**config.mk**
```make
export PLATFORM = ihp-sg13g2
export DESIGN_NAME = asc_line_master
export DESIGN_NICKNAME = d
export VERILOG_FILES = /design/src/rtl/asc_line_master.sv
export SDC_FILE = /design/constraint.sdc
export NUM_CORES = 1
export LEC_CHECK = 0
export ABC_AREA = 1
export BUFFER_PORTS_ARGS = -buffer_cell sg13g2_buf_2
export CORE_MARGIN = 20
export CORE_UTILIZATION = 38
export CTS_BUF_LIST = sg13g2_buf_4 sg13g2_buf_8 sg13g2_buf_16
export CTS_CLUSTER_SIZE = 4
export DETAILED_ROUTE_END_ITERATION = 8
export PLACE_DENSITY = 0.67
export SYNTH_ARGS = -nofsm -noshare
export SYNTH_HDL_FRONTEND = slang
export SYNTH_SLANG_ARGS = --single-unit
```
**constraint.sdc**
```tcl
create_clock -name clk -period 1.2 [get_ports clk]
set_input_delay 0.3 -clock clk [delete_from_list [all_inputs] [get_ports clk]]
set_output_delay 0.3 -clock clk [all_outputs]
set_load 0.05 [all_outputs]
```
**src/rtl/asc_line_master.sv**
```systemverilog
// asc_line_master: Avalon-MM master that turns line commands into the ASC register write/poll sequence.
// Optional feature: `define ASC_MASTER_CHAIN_EN skips the start-point write when a line continues the previous one.
module asc_line_master #(
  parameter int MODE     = 1,
  parameter int POLL_GAP = 4
) (
  input  logic        clk,
  input  logic        reset,
  // Command stream: a command transfers on a rising edge where cmd_valid && cmd_ready.
  // cmd_ready depends only on state, never on cmd_valid; the source must hold fields stable while valid.
  input  logic        cmd_valid,
  output logic        cmd_ready,
  input  logic [8:0]  cmd_x0,
  input  logic [8:0]  cmd_x1,
  input  logic [7:0]  cmd_y0,
  input  logic [7:0]  cmd_y1,
  input  logic [2:0]  cmd_colour,
  output logic [2:0]  avm_address,
  output logic        avm_read,
  output logic        avm_write,
  output logic [31:0] avm_writedata,
  input  logic [31:0] avm_readdata,
  input  logic        avm_waitrequest,
  output logic        busy,
  output logic        done,
  output logic [3:0]  dbg_state
);

  typedef enum logic [3:0] {
    S_INIT_MODE = 4'd0,
    S_IDLE      = 4'd1,
    S_WR_START  = 4'd2,
    S_WR_END    = 4'd3,
    S_WR_COLOUR = 4'd4,
    S_WR_GO     = 4'd5,
    S_POLL_WAIT = 4'd6,
    S_POLL_RD   = 4'd7,
    S_DONE      = 4'd8
  } state_t;

  localparam logic [2:0] A_MODE   = 3'd0;
  localparam logic [2:0] A_STATUS = 3'd1;
  localparam logic [2:0] A_GO     = 3'd2;
  localparam logic [2:0] A_START  = 3'd3;
  localparam logic [2:0] A_END    = 3'd4;
  localparam logic [2:0] A_COLOUR = 3'd5;

  localparam bit         MODE_POLL = (MODE % 2) != 0;
  localparam bit         GAP_ZERO  = (POLL_GAP == 0);
  localparam logic [3:0] GAP_LAST  = (POLL_GAP > 0) ? 4'(POLL_GAP - 1) : 4'd0;

  function automatic logic [31:0] point_word(input logic [8:0] x, input logic [7:0] y);
    return {15'd0, y, x};
  endfunction

  state_t      state_q, state_d;
  logic [2:0]  addr_q, addr_d;
  logic        read_q, read_d;
  logic        write_q, write_d;
  logic [31:0] wdata_q, wdata_d;
  logic        busy_q, busy_d;
  logic        done_q, done_d;
  logic [3:0]  cnt_q, cnt_d;
  logic [8:0]  x1_q, x1_d;
  logic [7:0]  y1_q, y1_d;
  logic [2:0]  colour_q, colour_d;
  logic        wr_acc, rd_acc, chain_hit;

`ifdef ASC_MASTER_CHAIN_EN
  logic        end_vld_q, end_vld_d;
  logic [8:0]  end_x_q, end_x_d;
  logic [7:0]  end_y_q, end_y_d;
  assign chain_hit = end_vld_q && (cmd_x0 == end_x_q) && (cmd_y0 == end_y_q);
`else
  assign chain_hit = 1'b0;
`endif

  assign wr_acc = write_q && !avm_waitrequest;
  assign rd_acc = read_q && !avm_waitrequest;

  // Only status bit 0 carries meaning; upper readdata bits are deliberately ignored.
  logic unused_readdata;
  assign unused_readdata = ^avm_readdata[31:1];

  always_comb begin
    state_d  = state_q;
    addr_d   = addr_q;
    read_d   = read_q;
    write_d  = write_q;
    wdata_d  = wdata_q;
    busy_d   = busy_q;
    done_d   = 1'b0;
    cnt_d    = cnt_q;
    x1_d     = x1_q;
    y1_d     = y1_q;
    colour_d = colour_q;
`ifdef ASC_MASTER_CHAIN_EN
    end_vld_d = end_vld_q;
    end_x_d   = end_x_q;
    end_y_d   = end_y_q;
`endif
    case (state_q)
      S_INIT_MODE: begin
        if (!write_q) begin
          write_d = 1'b1;
          addr_d  = A_MODE;
          wdata_d = {31'd0, MODE_POLL};
        end else if (wr_acc) begin
          write_d = 1'b0;
          state_d = S_IDLE;
        end
      end
      S_IDLE: begin
        if (cmd_valid) begin
          x1_d     = cmd_x1;
          y1_d     = cmd_y1;
          colour_d = cmd_colour;
          busy_d   = 1'b1;
          write_d  = 1'b1;
          if (chain_hit) begin
            state_d = S_WR_END;
            addr_d  = A_END;
            wdata_d = point_word(cmd_x1, cmd_y1);
          end else begin
            state_d = S_WR_START;
            addr_d  = A_START;
            wdata_d = point_word(cmd_x0, cmd_y0);
          end
        end
      end
      S_WR_START: begin
        if (wr_acc) begin
          state_d = S_WR_END;
          addr_d  = A_END;
          wdata_d = point_word(x1_q, y1_q);
        end
      end
      S_WR_END: begin
        if (wr_acc) begin
          state_d = S_WR_COLOUR;
          addr_d  = A_COLOUR;
          wdata_d = {29'd0, colour_q};
`ifdef ASC_MASTER_CHAIN_EN
          end_vld_d = 1'b1;
          end_x_d   = x1_q;
          end_y_d   = y1_q;
`endif
        end
      end
      S_WR_COLOUR: begin
        if (wr_acc) begin
          state_d = S_WR_GO;
          addr_d  = A_GO;
          wdata_d = 32'd0;
        end
      end
      S_WR_GO: begin
        if (wr_acc) begin
          write_d = 1'b0;
          // In stall mode the slave held the go write for the whole draw.
          if (!MODE_POLL) begin
            state_d = S_DONE;
            done_d  = 1'b1;
            busy_d  = 1'b0;
          end else if (GAP_ZERO) begin
            state_d = S_POLL_RD;
            read_d  = 1'b1;
            addr_d  = A_STATUS;
          end else begin
            state_d = S_POLL_WAIT;
            cnt_d   = 4'd0;
          end
        end
      end
      S_POLL_WAIT: begin
        if (cnt_q == GAP_LAST) begin
          state_d = S_POLL_RD;
          read_d  = 1'b1;
          addr_d  = A_STATUS;
        end else begin
          cnt_d = cnt_q + 4'd1;
        end
      end
      S_POLL_RD: begin
        if (rd_acc) begin
          if (!avm_readdata[0]) begin
            read_d  = 1'b0;
            state_d = S_DONE;
            done_d  = 1'b1;
            busy_d  = 1'b0;
          end else if (!GAP_ZERO) begin
            read_d  = 1'b0;
            state_d = S_POLL_WAIT;
            cnt_d   = 4'd0;
          end
        end
      end
      S_DONE: begin
        state_d = S_IDLE;
      end
      default: begin
        state_d = S_INIT_MODE;
        read_d  = 1'b0;
        write_d = 1'b0;
        busy_d  = 1'b0;
      end
    endcase
  end

  always_ff @(posedge clk or negedge reset) begin
    if (!reset) begin
      state_q  <= S_INIT_MODE;
      addr_q   <= 3'd0;
      read_q   <= 1'b0;
      write_q  <= 1'b0;
      wdata_q  <= 32'd0;
      busy_q   <= 1'b0;
      done_q   <= 1'b0;
      cnt_q    <= 4'd0;
      x1_q     <= 9'd0;
      y1_q     <= 8'd0;
      colour_q <= 3'd0;
`ifdef ASC_MASTER_CHAIN_EN
      end_vld_q <= 1'b0;
      end_x_q   <= 9'd0;
      end_y_q   <= 8'd0;
`endif
    end else begin
      state_q  <= state_d;
      addr_q   <= addr_d;
      read_q   <= read_d;
      write_q  <= write_d;
      wdata_q  <= wdata_d;
      busy_q   <= busy_d;
      done_q   <= done_d;
      cnt_q    <= cnt_d;
      x1_q     <= x1_d;
      y1_q     <= y1_d;
      colour_q <= colour_d;
`ifdef ASC_MASTER_CHAIN_EN
      end_vld_q <= end_vld_d;
      end_x_q   <= end_x_d;
      end_y_q   <= end_y_d;
`endif
    end
  end

  assign cmd_ready     = (state_q == S_IDLE);
  assign avm_address   = addr_q;
  assign avm_read      = read_q;
  assign avm_write     = write_q;
  assign avm_writedata = wdata_q;
  assign busy          = busy_q;
  assign done          = done_q;
  assign dbg_state     = state_q;

endmodule

```
==> out/summary.md, run 1 <==
The logs give 0 for the number of antenna violations at the first check in global routing and 8.6% for the clock group share of total power. The share of total power in combinational logic is 45.3%, and the overall overflow remaining after global route is 0. The routed design uses 247 µm of Metal4 wire. The total of buffers placed on input and output ports works out to 70.

The worst reg-to-reg path cell count was 8; the transition at the pin with the smallest max-transition slack was 240 ps. Detailed-route wire length: 11.1 mm. After detailed routing, the average wire length per cell comes to 24.5 µm.

The layout overhead on the synthesized area was 24.2%; the worst-skew pair later-pin latency was 240 ps. The logs give 0 for the count of final max-slew check failures and 0 for the number of nets with antenna violations after detailed routing. Tap insertion was completed with 0 tapcells. Fill cells in the final layout number 786. Ranked by total cell area, the synthesized netlist is headed by sg13g2_dfrbpq_1, sg13g2_nand2_1, sg13g2_mux2_1. Static timing analysis puts the maximum clock frequency at 0.823 GHz. The peak fanout along the critical path is 7, and the HPWL reported at the end of detailed placement is 8.77 mm. The share of layout cells above drive strength 1 came out at 31.7%. Data on the critical path arrives at its endpoint at 1330 ps. Counting distinct cell types in the post-synthesis netlist gives 27. The tree is rooted in a sg13g2_buf_4.

The run gives 424 nW as the leakage power figure. The die width is 156 µm. The setup slack of the critical path after layout came out at -15.5 ps. The final-report hold violation count was 0; the row count was 29. The number of max-capacitance violations reported is 0.

The run finished, with violations left. The number of warnings reported in the yosys synthesis log is 1, and the count of hold buffers inserted by post-cts repair is 0. A synthesized cell averages 16.3 µm². The worst setup path is launched from a flop. The net load switching power is 2.72 mW.

Startpoint of the worst-slack reg-to-reg timing path: dbg_state[2]$_DFFE_PN0P_. The tools report the global placer's final weighted congestion as 0.511. The longest clock path from root to sink contains 2 buffers. The critical path start-end classification is reg -> reg. Data on the critical path is required at its endpoint by 1320 ps.

After routing the design area is 6340 µm². In the routed design, unresolved DRC markers number 0. The portion of total power attributed to sequential cells is 46.0%, and the area enclosed by the die boundary is 24300 µm². The clock tree synthesis step divided the H-tree into 3 levels. The number of clock buffers added by TritonCTS is 9. Of the total power, the share spent switching nets is 34.4%. The worst hold path terminates at y1_q[1]$_DFFE_PN0P_. The clock tree skew after final layout is 8.42 ps. After the first detailed-routing iteration, the DRC count stood at 106. The cell area that synthesis handed to floorplanning was 5100 µm². Setup repair after global routing could not meet its margin everywhere. OpenSTA, run right after detailed placement, puts the worst setup slack at -97.3 ps.

VDD sags by at most 12.6 mV. Kind of path behind the tightest hold check: in -> reg. For the finished layout, the period the worst path requires is 1220 ps. The cell type contributing the most total cell area after synthesis is sg13g2_dfrbpq_1. The internal power component came out at 5.18 mW. For this block, wires on Metal2 add up to 6.07 mm. The number of inserted diodes was 0; the setup slack on the worst flop-to-flop path was -20 ps. The number of synthesized register bits works out to 52. The startpoint identified for the worst hold timing path is cmd_y1[1]. Dividing the detail-routed via count by the number of cells gives 5.30.

The number of max-fanout violations in the final report is 0. The wire length of the first global-routing pass is 16.6 mm, and the via count of the first global-routing pass is 2571. STA classifies the critical path endpoint as a flop.

Once the floorplan was initialized, standard cells occupied 40.2% of the core. In this run the tightest slew margin relative to its limit is 90.4%. Power density over the cells: 1240 nW/µm². For this run, the detailed router's first-pass iteration total came to 4.

For this design, the sink count on the clock tree is 52. Setup violations remaining at the end of the flow were counted as 4. The final reports fail on setup timing. The final-stage net count was 519.

TritonCTS built the clock tree. Wire segments on Metal3 add up to 4.76 mm in the final route. Clock-pin slew was measured on the worst setup and hold paths at 50 ps. Synthesis handed over a netlist of 313 instances. From bottom edge to top edge, the die measures 156 µm.

The worst hold path was traced through 2 stages. Final hold analysis gives a worst-case slack of 255 ps. The logs give 6.19% for the global router's overall resource usage and 5940 µm² for the post-placement cell area. Entering global routing, the biggest net connects 9 pins. The total area inside the core boundary comes to 12700 µm². Total power of the final layout: 7.89 mW. Of the post-synthesis cell area, the dominant cell type holds 49.9%. Sequential area share after synthesis: 49.9%. Detailed routing inserted a total of 2390 vias.

The share of the core filled with cells in the final layout was 50.0%; the period utilization was 101%. The destination of the worst register-to-register timing path was avm_writedata[7]$_DFFE_PN0P_. In this run the count of I/O pins placed on the die edge is 117.
## area by class of cell
class | count | area (µm²) | area share [%]
tie cells | 15 | 109 | 1.72
inverters | 10 | 59.9 | 0.944
clock buffers | 9 | 131 | 2.06
repair buffers | 134 | 1240 | 19.6
clock inverters | 7 | 38.1 | 0.601
flip-flops and latches | 52 | 2550 | 40.3
multi-input cells | 224 | 2200 | 34.8
## power by group through the flow
stage | sequential, mW | combinational, mW | clock [mW]
floorplan | 4.06 | 2.11 | 0
global placement | 3.66 | 3.26 | 0
detailed placement | 3.68 | 3.31 | 0
CTS | 3.64 | 3.41 | 0.703
global route | 3.69 | 3.92 | 0.758
finish | 3.63 | 3.58 | 0.681
## repair_timing
action	4_1_cts	5_1_grt
cloned	0	0
setup endpoints to repair	35	30
resized for setup	3	15
setup buffers	7	10
hold endpoints to repair	0	0
pin swaps	2	5
## how the worst max path moves through the flow
| stage | startpoint | end | slack (ps) | cells after the start |
|---|---|---|---|---|
| 2_1_floorplan | dbg_state[0]$_DFFE_PN0P_ | avm_writedata[0]$_DFFE_PN0P_ | 60 | 10 |
| 3_3_place_gp | avm_waitrequest | avm_writedata[13]$_DFFE_PN0P_ | -60 | 7 |
| 3_5_place_dp | avm_waitrequest | avm_writedata[7]$_DFFE_PN0P_ | -100 | 7 |
| 4_1_cts | dbg_state[3]$_DFFE_PN0P_ | cmd_ready | -70 | 5 |
| 5_1_grt | dbg_state[3]$_DFFE_PN0P_ | avm_writedata[7]$_DFFE_PN0P_ | -80 | 8 |
| 6_report | dbg_state[2]$_DFFE_PN0P_ | avm_writedata[7]$_DFFE_PN0P_ | -20 | 8 |
## per-layer routing
layer | track usage [%] | vias up | part of all wire (%)
Metal1 | - | 1304 | -
Metal2 | 16.0 | 1047 | 55
Metal3 | 9.49 | 39 | 43
Metal4 | 0 | 0 | 2.2
Metal5 | 0 | - | 0
## placed cells by master, fill, tap and decap left out
| master | count |
|---|---|
| sg13g2_nor2_2 | 8 |
| sg13g2_dfrbpq_2 | 4 |
| sg13g2_buf_16 | 1 |
| sg13g2_buf_1 | 45 |
| sg13g2_inv_4 | 1 |
| sg13g2_dfrbpq_1 | 48 |
| sg13g2_buf_4 | 12 |
| sg13g2_nor2_1 | 15 |
| sg13g2_nand2_2 | 20 |
| sg13g2_inv_1 | 16 |
| sg13g2_nand2b_1 | 11 |
| sg13g2_nand4_1 | 3 |
| sg13g2_nor3_2 | 3 |
| sg13g2_nor3_1 | 2 |
| sg13g2_nand3_1 | 18 |
| sg13g2_nand2_1 | 82 |
| sg13g2_nor2b_2 | 2 |
| sg13g2_buf_8 | 4 |
| sg13g2_xor2_1 | 2 |
| sg13g2_xnor2_1 | 1 |
| sg13g2_tielo | 15 |
| sg13g2_a21oi_1 | 5 |
| sg13g2_o21ai_1 | 2 |
| sg13g2_nand2b_2 | 7 |
| sg13g2_and2_1 | 2 |
| sg13g2_mux2_1 | 20 |
| sg13g2_buf_2 | 81 |
| sg13g2_a22oi_1 | 15 |
| sg13g2_nor2b_1 | 6 |
## registers in the layout, summed over array words and instances (netlist names)
name           count
busy               1
avm_writedata     17
x1_q               9
colour_q           3
y1_q               8
avm_read           1
dbg_state          4
cnt_q              4
done               1
avm_write          1
avm_address        3
## cell usage after synthesis, drive strengths merged
master    n
o21ai     2
xor2      2
nand3    18
nor2     23
xnor2     1
nand2   102
tielo     1
nor3      5
dfrbpq   52
buf      26
nor2b     8
inv      10
nand2b   18
and2      2
mux2     20
a22oi    15
a21oi     5
nand4     3
## kinds of logic (layout without fill, tap and decap cells)
logic type,count (synthesis),in the layout,share of synthesized area [%]
muxes,20,20,7.11
other,1,15,0.142
xor gates and xnor gates,3,3,0.853
DFF,52,52,49.9
AOI/OAI and AO/OA,22,22,4.43
and+or+nand+nor,179,179,29.9
buffers and inverters,36,160,7.61
## critical path: stages, from the launching register on
cell and delay, ps:
sg13g2_dfrbpq_2 210, sg13g2_nor2_2 110, sg13g2_buf_1 140, sg13g2_nand3_1 170, sg13g2_nand4_1 120, sg13g2_buf_4 120
sg13g2_buf_2 110, sg13g2_nand2_1 70, sg13g2_nand2_1 50
## per-stage QoR
| stage | TNS (ps) | cells |
|---|---|---|
| detailed placement | -1060 | 418 |
| global placement | -549 | 418 |
| global route | -1050 | 451 |
| CTS | -68.2 | 441 |
| floorplan | 0 | 327 |
| finish | -36.5 | 451 |
(Power assumes the default switching activity.)
==> inputs of run 2 (changes only) <==
--- a/config.mk
+++ b/config.mk
@@ -9,7 +9,7 @@
 export BUFFER_PORTS_ARGS = -buffer_cell sg13g2_buf_2
 export CORE_MARGIN = 20
 export CORE_UTILIZATION = 38
-export CTS_BUF_LIST = sg13g2_buf_4 sg13g2_buf_8 sg13g2_buf_16
+export CTS_BUF_LIST = sg13g2_buf_16
 export CTS_CLUSTER_SIZE = 4
 export DETAILED_ROUTE_END_ITERATION = 8
 export PLACE_DENSITY = 0.67
==> constraint.sdc (replaced) <==
create_clock -name clk -period 1.2 [get_ports clk]
set_input_delay 0.06 -clock clk [delete_from_list [all_inputs] [get_ports clk]]
set_output_delay 0.06 -clock clk [all_outputs]
set_load 0.05 [all_outputs]
==> run 2 against run 1 <==
Final cell count is the same. Final area increased by 4.1%. Die area is the same. Sequential share of layout area down 1.6 points. Clock skew down 5.2 ps. First-iteration DRC count fell by 22%. The run now ends clean. Maximum frequency is 9.6% higher. Routed wire length down 1.3%. Power is 13% higher. Non-clock buffer count grew 1. Clock power increased by 140%. Register-to-register slack better by 110 ps.
==> out/summary.md, run 2 (same netlist as run 1, synthesis figures left out) <==
The run finished with clean final reports. The run gives 6.27% (+0.079 points) as the global router's overall resource usage. The DRC marker count from the first detailed-route iteration came out at 83 (-22%). The tools report the HPWL reported at the end of detailed placement as 8.95 mm (+2.0%). The switching fraction of total power came out at 32.0% (-2.4 points).

The internal power component was 6.08 mW (+17%). The worst slew margin relative to its limit was 91.1% (+0.68 points); the number of flip-flops under the largest register name was 17 (unchanged). The clock tree skew after final layout is 3.17 ps (-5.25 ps). The share of the core filled with cells in the final layout came out at 52.0% (+2.0 points). The tools report the highest clock rate as 0.902 GHz (+9.6%). The run gives 0 (unchanged) as the number of nets with antenna violations after detailed routing. Share of layout cells above drive strength 1: 31.5% (-0.22 points). The worst setup path is of the reg -> reg kind. Average vias per placed instance: 5.26 (-0.75%). The standard cell core area was 12700 µm² (unchanged); the minimum clock period after layout was 1110 ps (-107 ps). The run gives 9 (unchanged) as the pin count of the biggest net entering global routing. TritonCTS built the clock tree. The logs give 0 (unchanged) for the number of inserted diodes and 0 (unchanged) for the number of max-capacitance violations reported. The total clock buffers created by CTS came out at 9 (unchanged). The height of the die came out at 156 µm (unchanged). Setup repair after global routing could not meet its margin everywhere.

The transition at the pin with the smallest max-transition slack was 223 ps (-17.1 ps). The library cells used most frequently in the layout, excluding fill and tap cells, are sg13g2_nand2_1, sg13g2_buf_2, sg13g2_dfrbpq_1, sg13g2_buf_1, sg13g2_mux2_1. For the final-report hold violation count, the log shows 0 (unchanged).

Clock tree synthesis selected as its root buffer the cell sg13g2_buf_16. The leakage power figure is 424 nW (about the same), and the maximum ir drop on the vdd rail is 16.9 mV (+34%). The tools report the routed length on Metal2 as 5.95 mm (-1.9%). Worst-skew pair later-pin latency: 160 ps (-80 ps). The wire length per cell after detailed routing is 24.2 µm (-1.3%). STA classifies the critical path endpoint as a flop.

The clock group share of total power is 18.1% (+9.5 points). The power density over the cells is 1360 nW/µm² (+8.8%). The final-stage net count is 520 (+0.19%), and the detailed-route wire length is 10.9 mm (-1.3%).

Total of buffers placed on input and output ports: 70 (unchanged). Portion of total power attributed to sequential cells: 40.6% (-5.4 points). The wire length on Metal4 is 175 µm (-29%).

The total I/O pin count came out at 117 (unchanged). The count of endpoints failing setup in the final report was 0 (-4); the level count of the clock H-tree was 3 (unchanged). The net load switching power was 2.87 mW (+5.4%); the period utilization was 92.4% (-8.9 points). Die width: 156 µm (unchanged).

The tools report the remaining routing DRC violations as 0 (unchanged). The peak fanout along the critical path works out to 6 (-1). The via count of the first global-routing pass is 2588 (+0.66%).

Number of antenna violations at the first check in global routing: 0 (unchanged). The logs give 52 (unchanged) for the clock sink total and 432 (+3.3%) for the total placed cells including tap cells. The wire length of the first global-routing pass is 16.7 mm (about the same). The tools report the total vias in the final route as 2372 (-0.75%). The number of max-fanout violations in the final report was 0 (unchanged); the post-placement cell area was 6050 µm² (+1.8%). Area of all placed cells without fillers: 6600 µm² (+4.1%).

For the arrival time reported for the critical path endpoint, the log shows 1150 ps (-180 ps). STA classifies the critical path startpoint as a flop. The run gives 24300 µm² (unchanged) as the area enclosed by the die boundary. The count of final max-slew check failures is 0 (unchanged). The layout overhead on the synthesized area works out to 29.3%. Count of hold buffers inserted by post-cts repair: 0 (unchanged). The overall overflow remaining after global route is 0 (unchanged).

The endpoint required time on the critical path is 1240 ps (-80 ps), and the global placer's final weighted congestion is 0.509 (-0.41%). The tools report the starting density of the core as 40.2% (unchanged). The wire length on Metal3 is 4.81 mm (+0.99%). In this run the worst hold path is classified as in -> reg. The clock slew at the register clock pins of the worst setup and hold paths is 20 ps (-30 ps), and the final non-filler cell total is 451 (unchanged).

The row count is 29 (unchanged). The run gives 2 (unchanged) as the maximum root-to-sink buffer count. The number of tap cells inserted is 0 (unchanged). Share of total power in combinational logic: 41.3% (-4.0 points).

The library cell used most frequently in the layout, excluding fill and tap cells, is sg13g2_nand2_1. The tools report the iteration count of the initial detailed-routing pass as 4 (unchanged).
-- run 2: cell count changes in the layout (fill, tap and decap cells not counted), sizes merged --
cell  delta
buf      +1
inv      -1
-- run 2: power by group through the flow --
stage | clock network [mW] | registers, mW | logic [mW]
finish | 1.62 | 3.63 | 3.69
global route | 1.72 | 3.68 | 4.03
CTS | 1.65 | 3.63 | 3.56
detailed placement | 0 | 3.65 | 3.48
global placement | 0 | 3.63 | 3.43
floorplan | 0 | 4.06 | 2.11
-- run 2: critical path: stages (launching register included) --
cell             delay [ps]
sg13g2_dfrbpq_2         220
sg13g2_buf_1            100
sg13g2_inv_1             40
sg13g2_nand3_1           40
sg13g2_buf_4            110
sg13g2_nor3_1            50
sg13g2_nor2_1           100
sg13g2_nand3_1          200
sg13g2_nand2_1           70
sg13g2_nand2_1           50
-- run 2: routing by layer --
| layer | vias to the layer above | global-route usage, % | part of all wire, % |
|---|---|---|---|
| Metal1 | 1310 | - | - |
| Metal2 | 1043 | 15.7 | 54 |
| Metal3 | 19 | 10.1 | 44 |
| Metal4 | 0 | 0 | 1.6 |
| Metal5 | - | 0 | 0 |
-- run 2: worst paths after layout --
path	startpoint	endpoint	slack, ps	cells past startpoint
worst max-delay path	dbg_state[3]$_DFFE_PN0P_	cnt_q[2]$_DFFE_PN0P_	90	9
worst min-delay path	cmd_x1[8]	x1_q[8]$_DFFE_PN0P_	90	2
worst max register to register	dbg_state[3]$_DFFE_PN0P_	cnt_q[2]$_DFFE_PN0P_	90	9
worst min register to register	avm_address[1]$_DFFE_PN0P_	avm_address[1]$_DFFE_PN0P_	280	2
max in group asynchronous	reset	avm_writedata[13]$_DFFE_PN0P_	650	3
min in group asynchronous	reset	dbg_state[3]$_DFFE_PN0P_	140	1
-- run 2: timing repair --
| item | 4_1_cts | 5_1_grt |
|---|---|---|
| hold endpoints to repair | 0 | 0 |
| endpoints found under the setup margin | 17 | 47 |
| setup buffers | 2 | 4 |
| resized for setup | 1 | 16 |
| pin swaps | 1 | 5 |
-- run 2: stage by stage --
| step | TNS [ps] | power, mW | setup WS (ps) | hold WS (ps) |
|---|---|---|---|---|
| after floorplan | 0 | 6.17 | 59.9 | 157 |
| after global placement | 0 | 7.06 | 26.3 | 253 |
| after detailed placement | -295 | 7.13 | -37.3 | 253 |
| after CTS | 0 | 8.84 | 7.74 | 67.5 |
| after global routing | -7.06 | 9.43 | -3.48 | 69.8 |
| final | 0 | 8.94 | 91.4 | 88.7 |
-- run 2: layout make-up --
| type | instances | area (µm²) |
|---|---|---|
| timing repair buffer | 135 | 1250 |
| clock buffer | 9 | 408 |
| fill | 739 | 6080 |
| inverter | 10 | 61.7 |
| clock inverter | 6 | 32.7 |
| sequential | 52 | 2550 |
| tie | 15 | 109 |
| multi-input combinational | 224 | 2180 |
==> inputs of run 3 (changes only) <==
--- a/config.mk
+++ b/config.mk
@@ -12,6 +12,7 @@
 export CTS_BUF_LIST = sg13g2_buf_16
 export CTS_CLUSTER_SIZE = 4
 export DETAILED_ROUTE_END_ITERATION = 8
+export GPL_TIMING_DRIVEN = 0
 export PLACE_DENSITY = 0.67
 export SYNTH_ARGS = -nofsm -noshare
 export SYNTH_HDL_FRONTEND = slang
==> run 3 against run 2 <==
The flow now finishes with violations (setup timing). Flip-flop and latch count is the same. Clock power hardly changed. First-iteration DRC count increased by 86%. Critical path depth stayed put. Final cell count is 3.8% higher. Register-to-register slack got worse by 110 ps. Maximum frequency decreased by 9.0%. Via count rose by 8.1%. Combinational power increased by 16%. Count of clock-buffer cells in the layout unchanged. Routed wire length grew 11%. Final area up 5.7%. Critical endpoint is now cnt_q[1]$_DFFE_PN0P_. Largest cell class unchanged.
==> out/summary.md, run 3 (same netlist as run 1, synthesis figures left out) <==
The HPWL reported at the end of detailed placement came out at 9.00 mm (+0.60%). In the layout the commonest cells are sg13g2_nand2_1, sg13g2_buf_2, sg13g2_buf_1, sg13g2_dfrbpq_1, sg13g2_nand2_2. The highest clock rate is 0.820 GHz (-9.0%).

The worst slew margin relative to its limit is 90.0% (-1.1 points), and the post-placement setup slack is -534 ps (-497 ps). The transition at the pin with the smallest max-transition slack was 251 ps (+28.3 ps); the number of antenna violations at the first check in global routing was 0 (unchanged). The run gives 1250 ps (about the same) as the endpoint required time on the critical path. Number of max-fanout violations in the final report: 0 (unchanged).

The total vias in the final route came out at 2564 (+8.1%). The logs give 1260 ps (+110 ps) for the arrival time reported for the critical path endpoint and 12.2 mm (+11%) for the detailed-route wire length. The number of inserted diodes is 0 (unchanged), and the die width is 156 µm (unchanged).

The run gives 12700 µm² (unchanged) as the standard cell core area. The final reports fail on setup timing. The number of flip-flops under the largest register name works out to 17 (unchanged).

Most common library cell in the layout ignoring fill and taps: sg13g2_nand2_1. The tools report the endpoint type of the worst setup path as a flop. The minimum clock period after layout was 1220 ps (+110 ps). Clock sink total: 52 (unchanged). The power density over the cells was 1370 nW/µm² (+0.77%); the wire length per cell after detailed routing was 26.0 µm (+7.4%).

The tools report the aggregate negative setup slack as -31.6 ps (-31.6 ps). Global placer's final weighted congestion: 0.511 (+0.55%). The average vias per placed instance was 5.48 (+4.2%); the area enclosed by the die boundary was 24300 µm² (unchanged). The logs give 0 (unchanged) for the number of tap cells inserted and 415 (-3.9%) for the total placed cells including tap cells. Compared with the post-synthesis result, the final layout area differs by 36.7%.

The final-stage net count was 537 (+3.3%). The flow ran to the end, but the final reports show violations. The wire length of the first global-routing pass was 17.9 mm (+7.8%); the number of nets with antenna violations after detailed routing was 0 (unchanged). The clock slew at the register clock pins of the worst setup and hold paths is 20 ps (about the same).

The period utilization was 102% (+9.2 points). Setup repair after global routing could not meet its margin everywhere. Clock tree skew after final layout: 4.72 ps (+1.55 ps). The number of max-capacitance violations reported is 0 (unchanged). The overall overflow remaining after global route is 0 (unchanged). The share of layout cells above drive strength 1 came out at 33.1% (+1.6 points).

The area of all placed cells without fillers was 6980 µm² (+5.7%); the global router's overall resource usage was 6.82% (+0.55 points). The total power of the final layout was 9.53 mW (+6.6%); the total clock buffers created by CTS was 9 (unchanged). For the maximum ir drop on the vdd rail, the log shows 16.5 mV (-2.4%). The iteration count of the initial detailed-routing pass is 4 (unchanged), and the height of the die is 156 µm (unchanged). The count of final max-slew check failures is 0 (unchanged).

TritonCTS built the clock tree. The maximum root-to-sink buffer count is 2 (unchanged), and the peak fanout along the critical path is 6 (unchanged). The level count of the clock H-tree is 3 (unchanged).

Kind of launch point of the worst setup path: a flop. The total of buffers placed on input and output ports is 70 (unchanged). The worst setup path is of the reg -> reg kind. The logs give 0 (unchanged) for the final-report hold violation count and 87.4 ps (-1.25 ps) for the final worst hold slack. The setup slack of the critical path after layout came out at -18.8 ps (-110 ps).

The leakage power figure was 409 nW (-3.3%); the post-placement cell area was 5980 µm² (-1.1%). Via count of the first global-routing pass: 2633 (+1.7%). Starting density of the core: 40.2% (unchanged). The remaining routing DRC violations was 0 (unchanged). The share of the core filled with cells in the final layout came out at 55.0% (+3.0 points).

The tools report the worst-skew pair later-pin latency as 170 ps (about the same). The worst reg-to-reg path cell count came out at 9 (unchanged). The number of cells traversed by the worst hold path works out to 2 (unchanged). The root buffer cell chosen for the clock tree is sg13g2_buf_16.

For the count of endpoints failing setup in the final report, the log shows 4 (+4). The DRC marker count from the first detailed-route iteration is 154 (+86%). The logs give 117 (unchanged) for the total I/O pin count and 29 (unchanged) for the row count. The final non-filler cell total came out at 468 (+3.8%). The kind of path behind the tightest hold check is in -> reg. The pin count of the biggest net entering global routing is 9 (unchanged).
run 3: area by class of cell:
cell class              instances  area, µm²
plain buffers                  23        279
multi-input cells             224       2220
flip-flops and latches         52       2550
tie cells                      15        109
inverters                      10       67.1
clock inverters                 6       32.7
fillers                       716       5700
repair buffers                129       1300
clock buffers                   9        408
run 3: power breakdown:
part,total [mW],internal (mW),switching [mW]
Sequential,3.63,3.36,0.263
Combinational,4.27,2.01,2.25
Clock,1.64,1.10,0.531
run 3: final timing paths:
| kind | to | startpoint | slack [ps] |
|---|---|---|---|
| worst max-delay path | cnt_q[1]$_DFFE_PN0P_ | dbg_state[3]$_DFFE_PN0P_ | -20 |
| worst min-delay path | colour_q[1]$_DFFE_PN0P_ | cmd_colour[1] | 90 |
| worst max register to register | cnt_q[1]$_DFFE_PN0P_ | dbg_state[3]$_DFFE_PN0P_ | -20 |
| worst min register to register | busy$_DFFE_PN0P_ | busy$_DFFE_PN0P_ | 290 |
| max in group asynchronous | x1_q[8]$_DFFE_PN0P_ | reset | 380 |
| min in group asynchronous | avm_writedata[8]$_DFFE_PN0P_ | reset | 250 |
run 3: timing repair:
item,CTS,global route
endpoints found under the hold margin,0,0
setup buffers,11,30
pin swaps,8,20
gates resized for setup,31,22
hold buffers,0,0
endpoints found under the setup margin,50,46
run 3: metal layers:
layer / vias to the layer above / wire, µm / global-route usage [%]
Metal5: - / 0 / 0
Metal4: 0 / 399 / 0
Metal3: 64 / 5210 / 10.6
Metal2: 1159 / 6580 / 17.5
Metal1: 1341 / - / -
run 3: worst max-delay path: stages, from the launching register on:
cell             delay (ps)
sg13g2_dfrbpq_2         210
sg13g2_buf_1             90
sg13g2_inv_2             50
sg13g2_nand3_1          160
sg13g2_buf_2            160
sg13g2_nor3_2           140
sg13g2_nor2_1            90
sg13g2_nand3_1           90
sg13g2_nand2_1           80
sg13g2_nand2_2           30
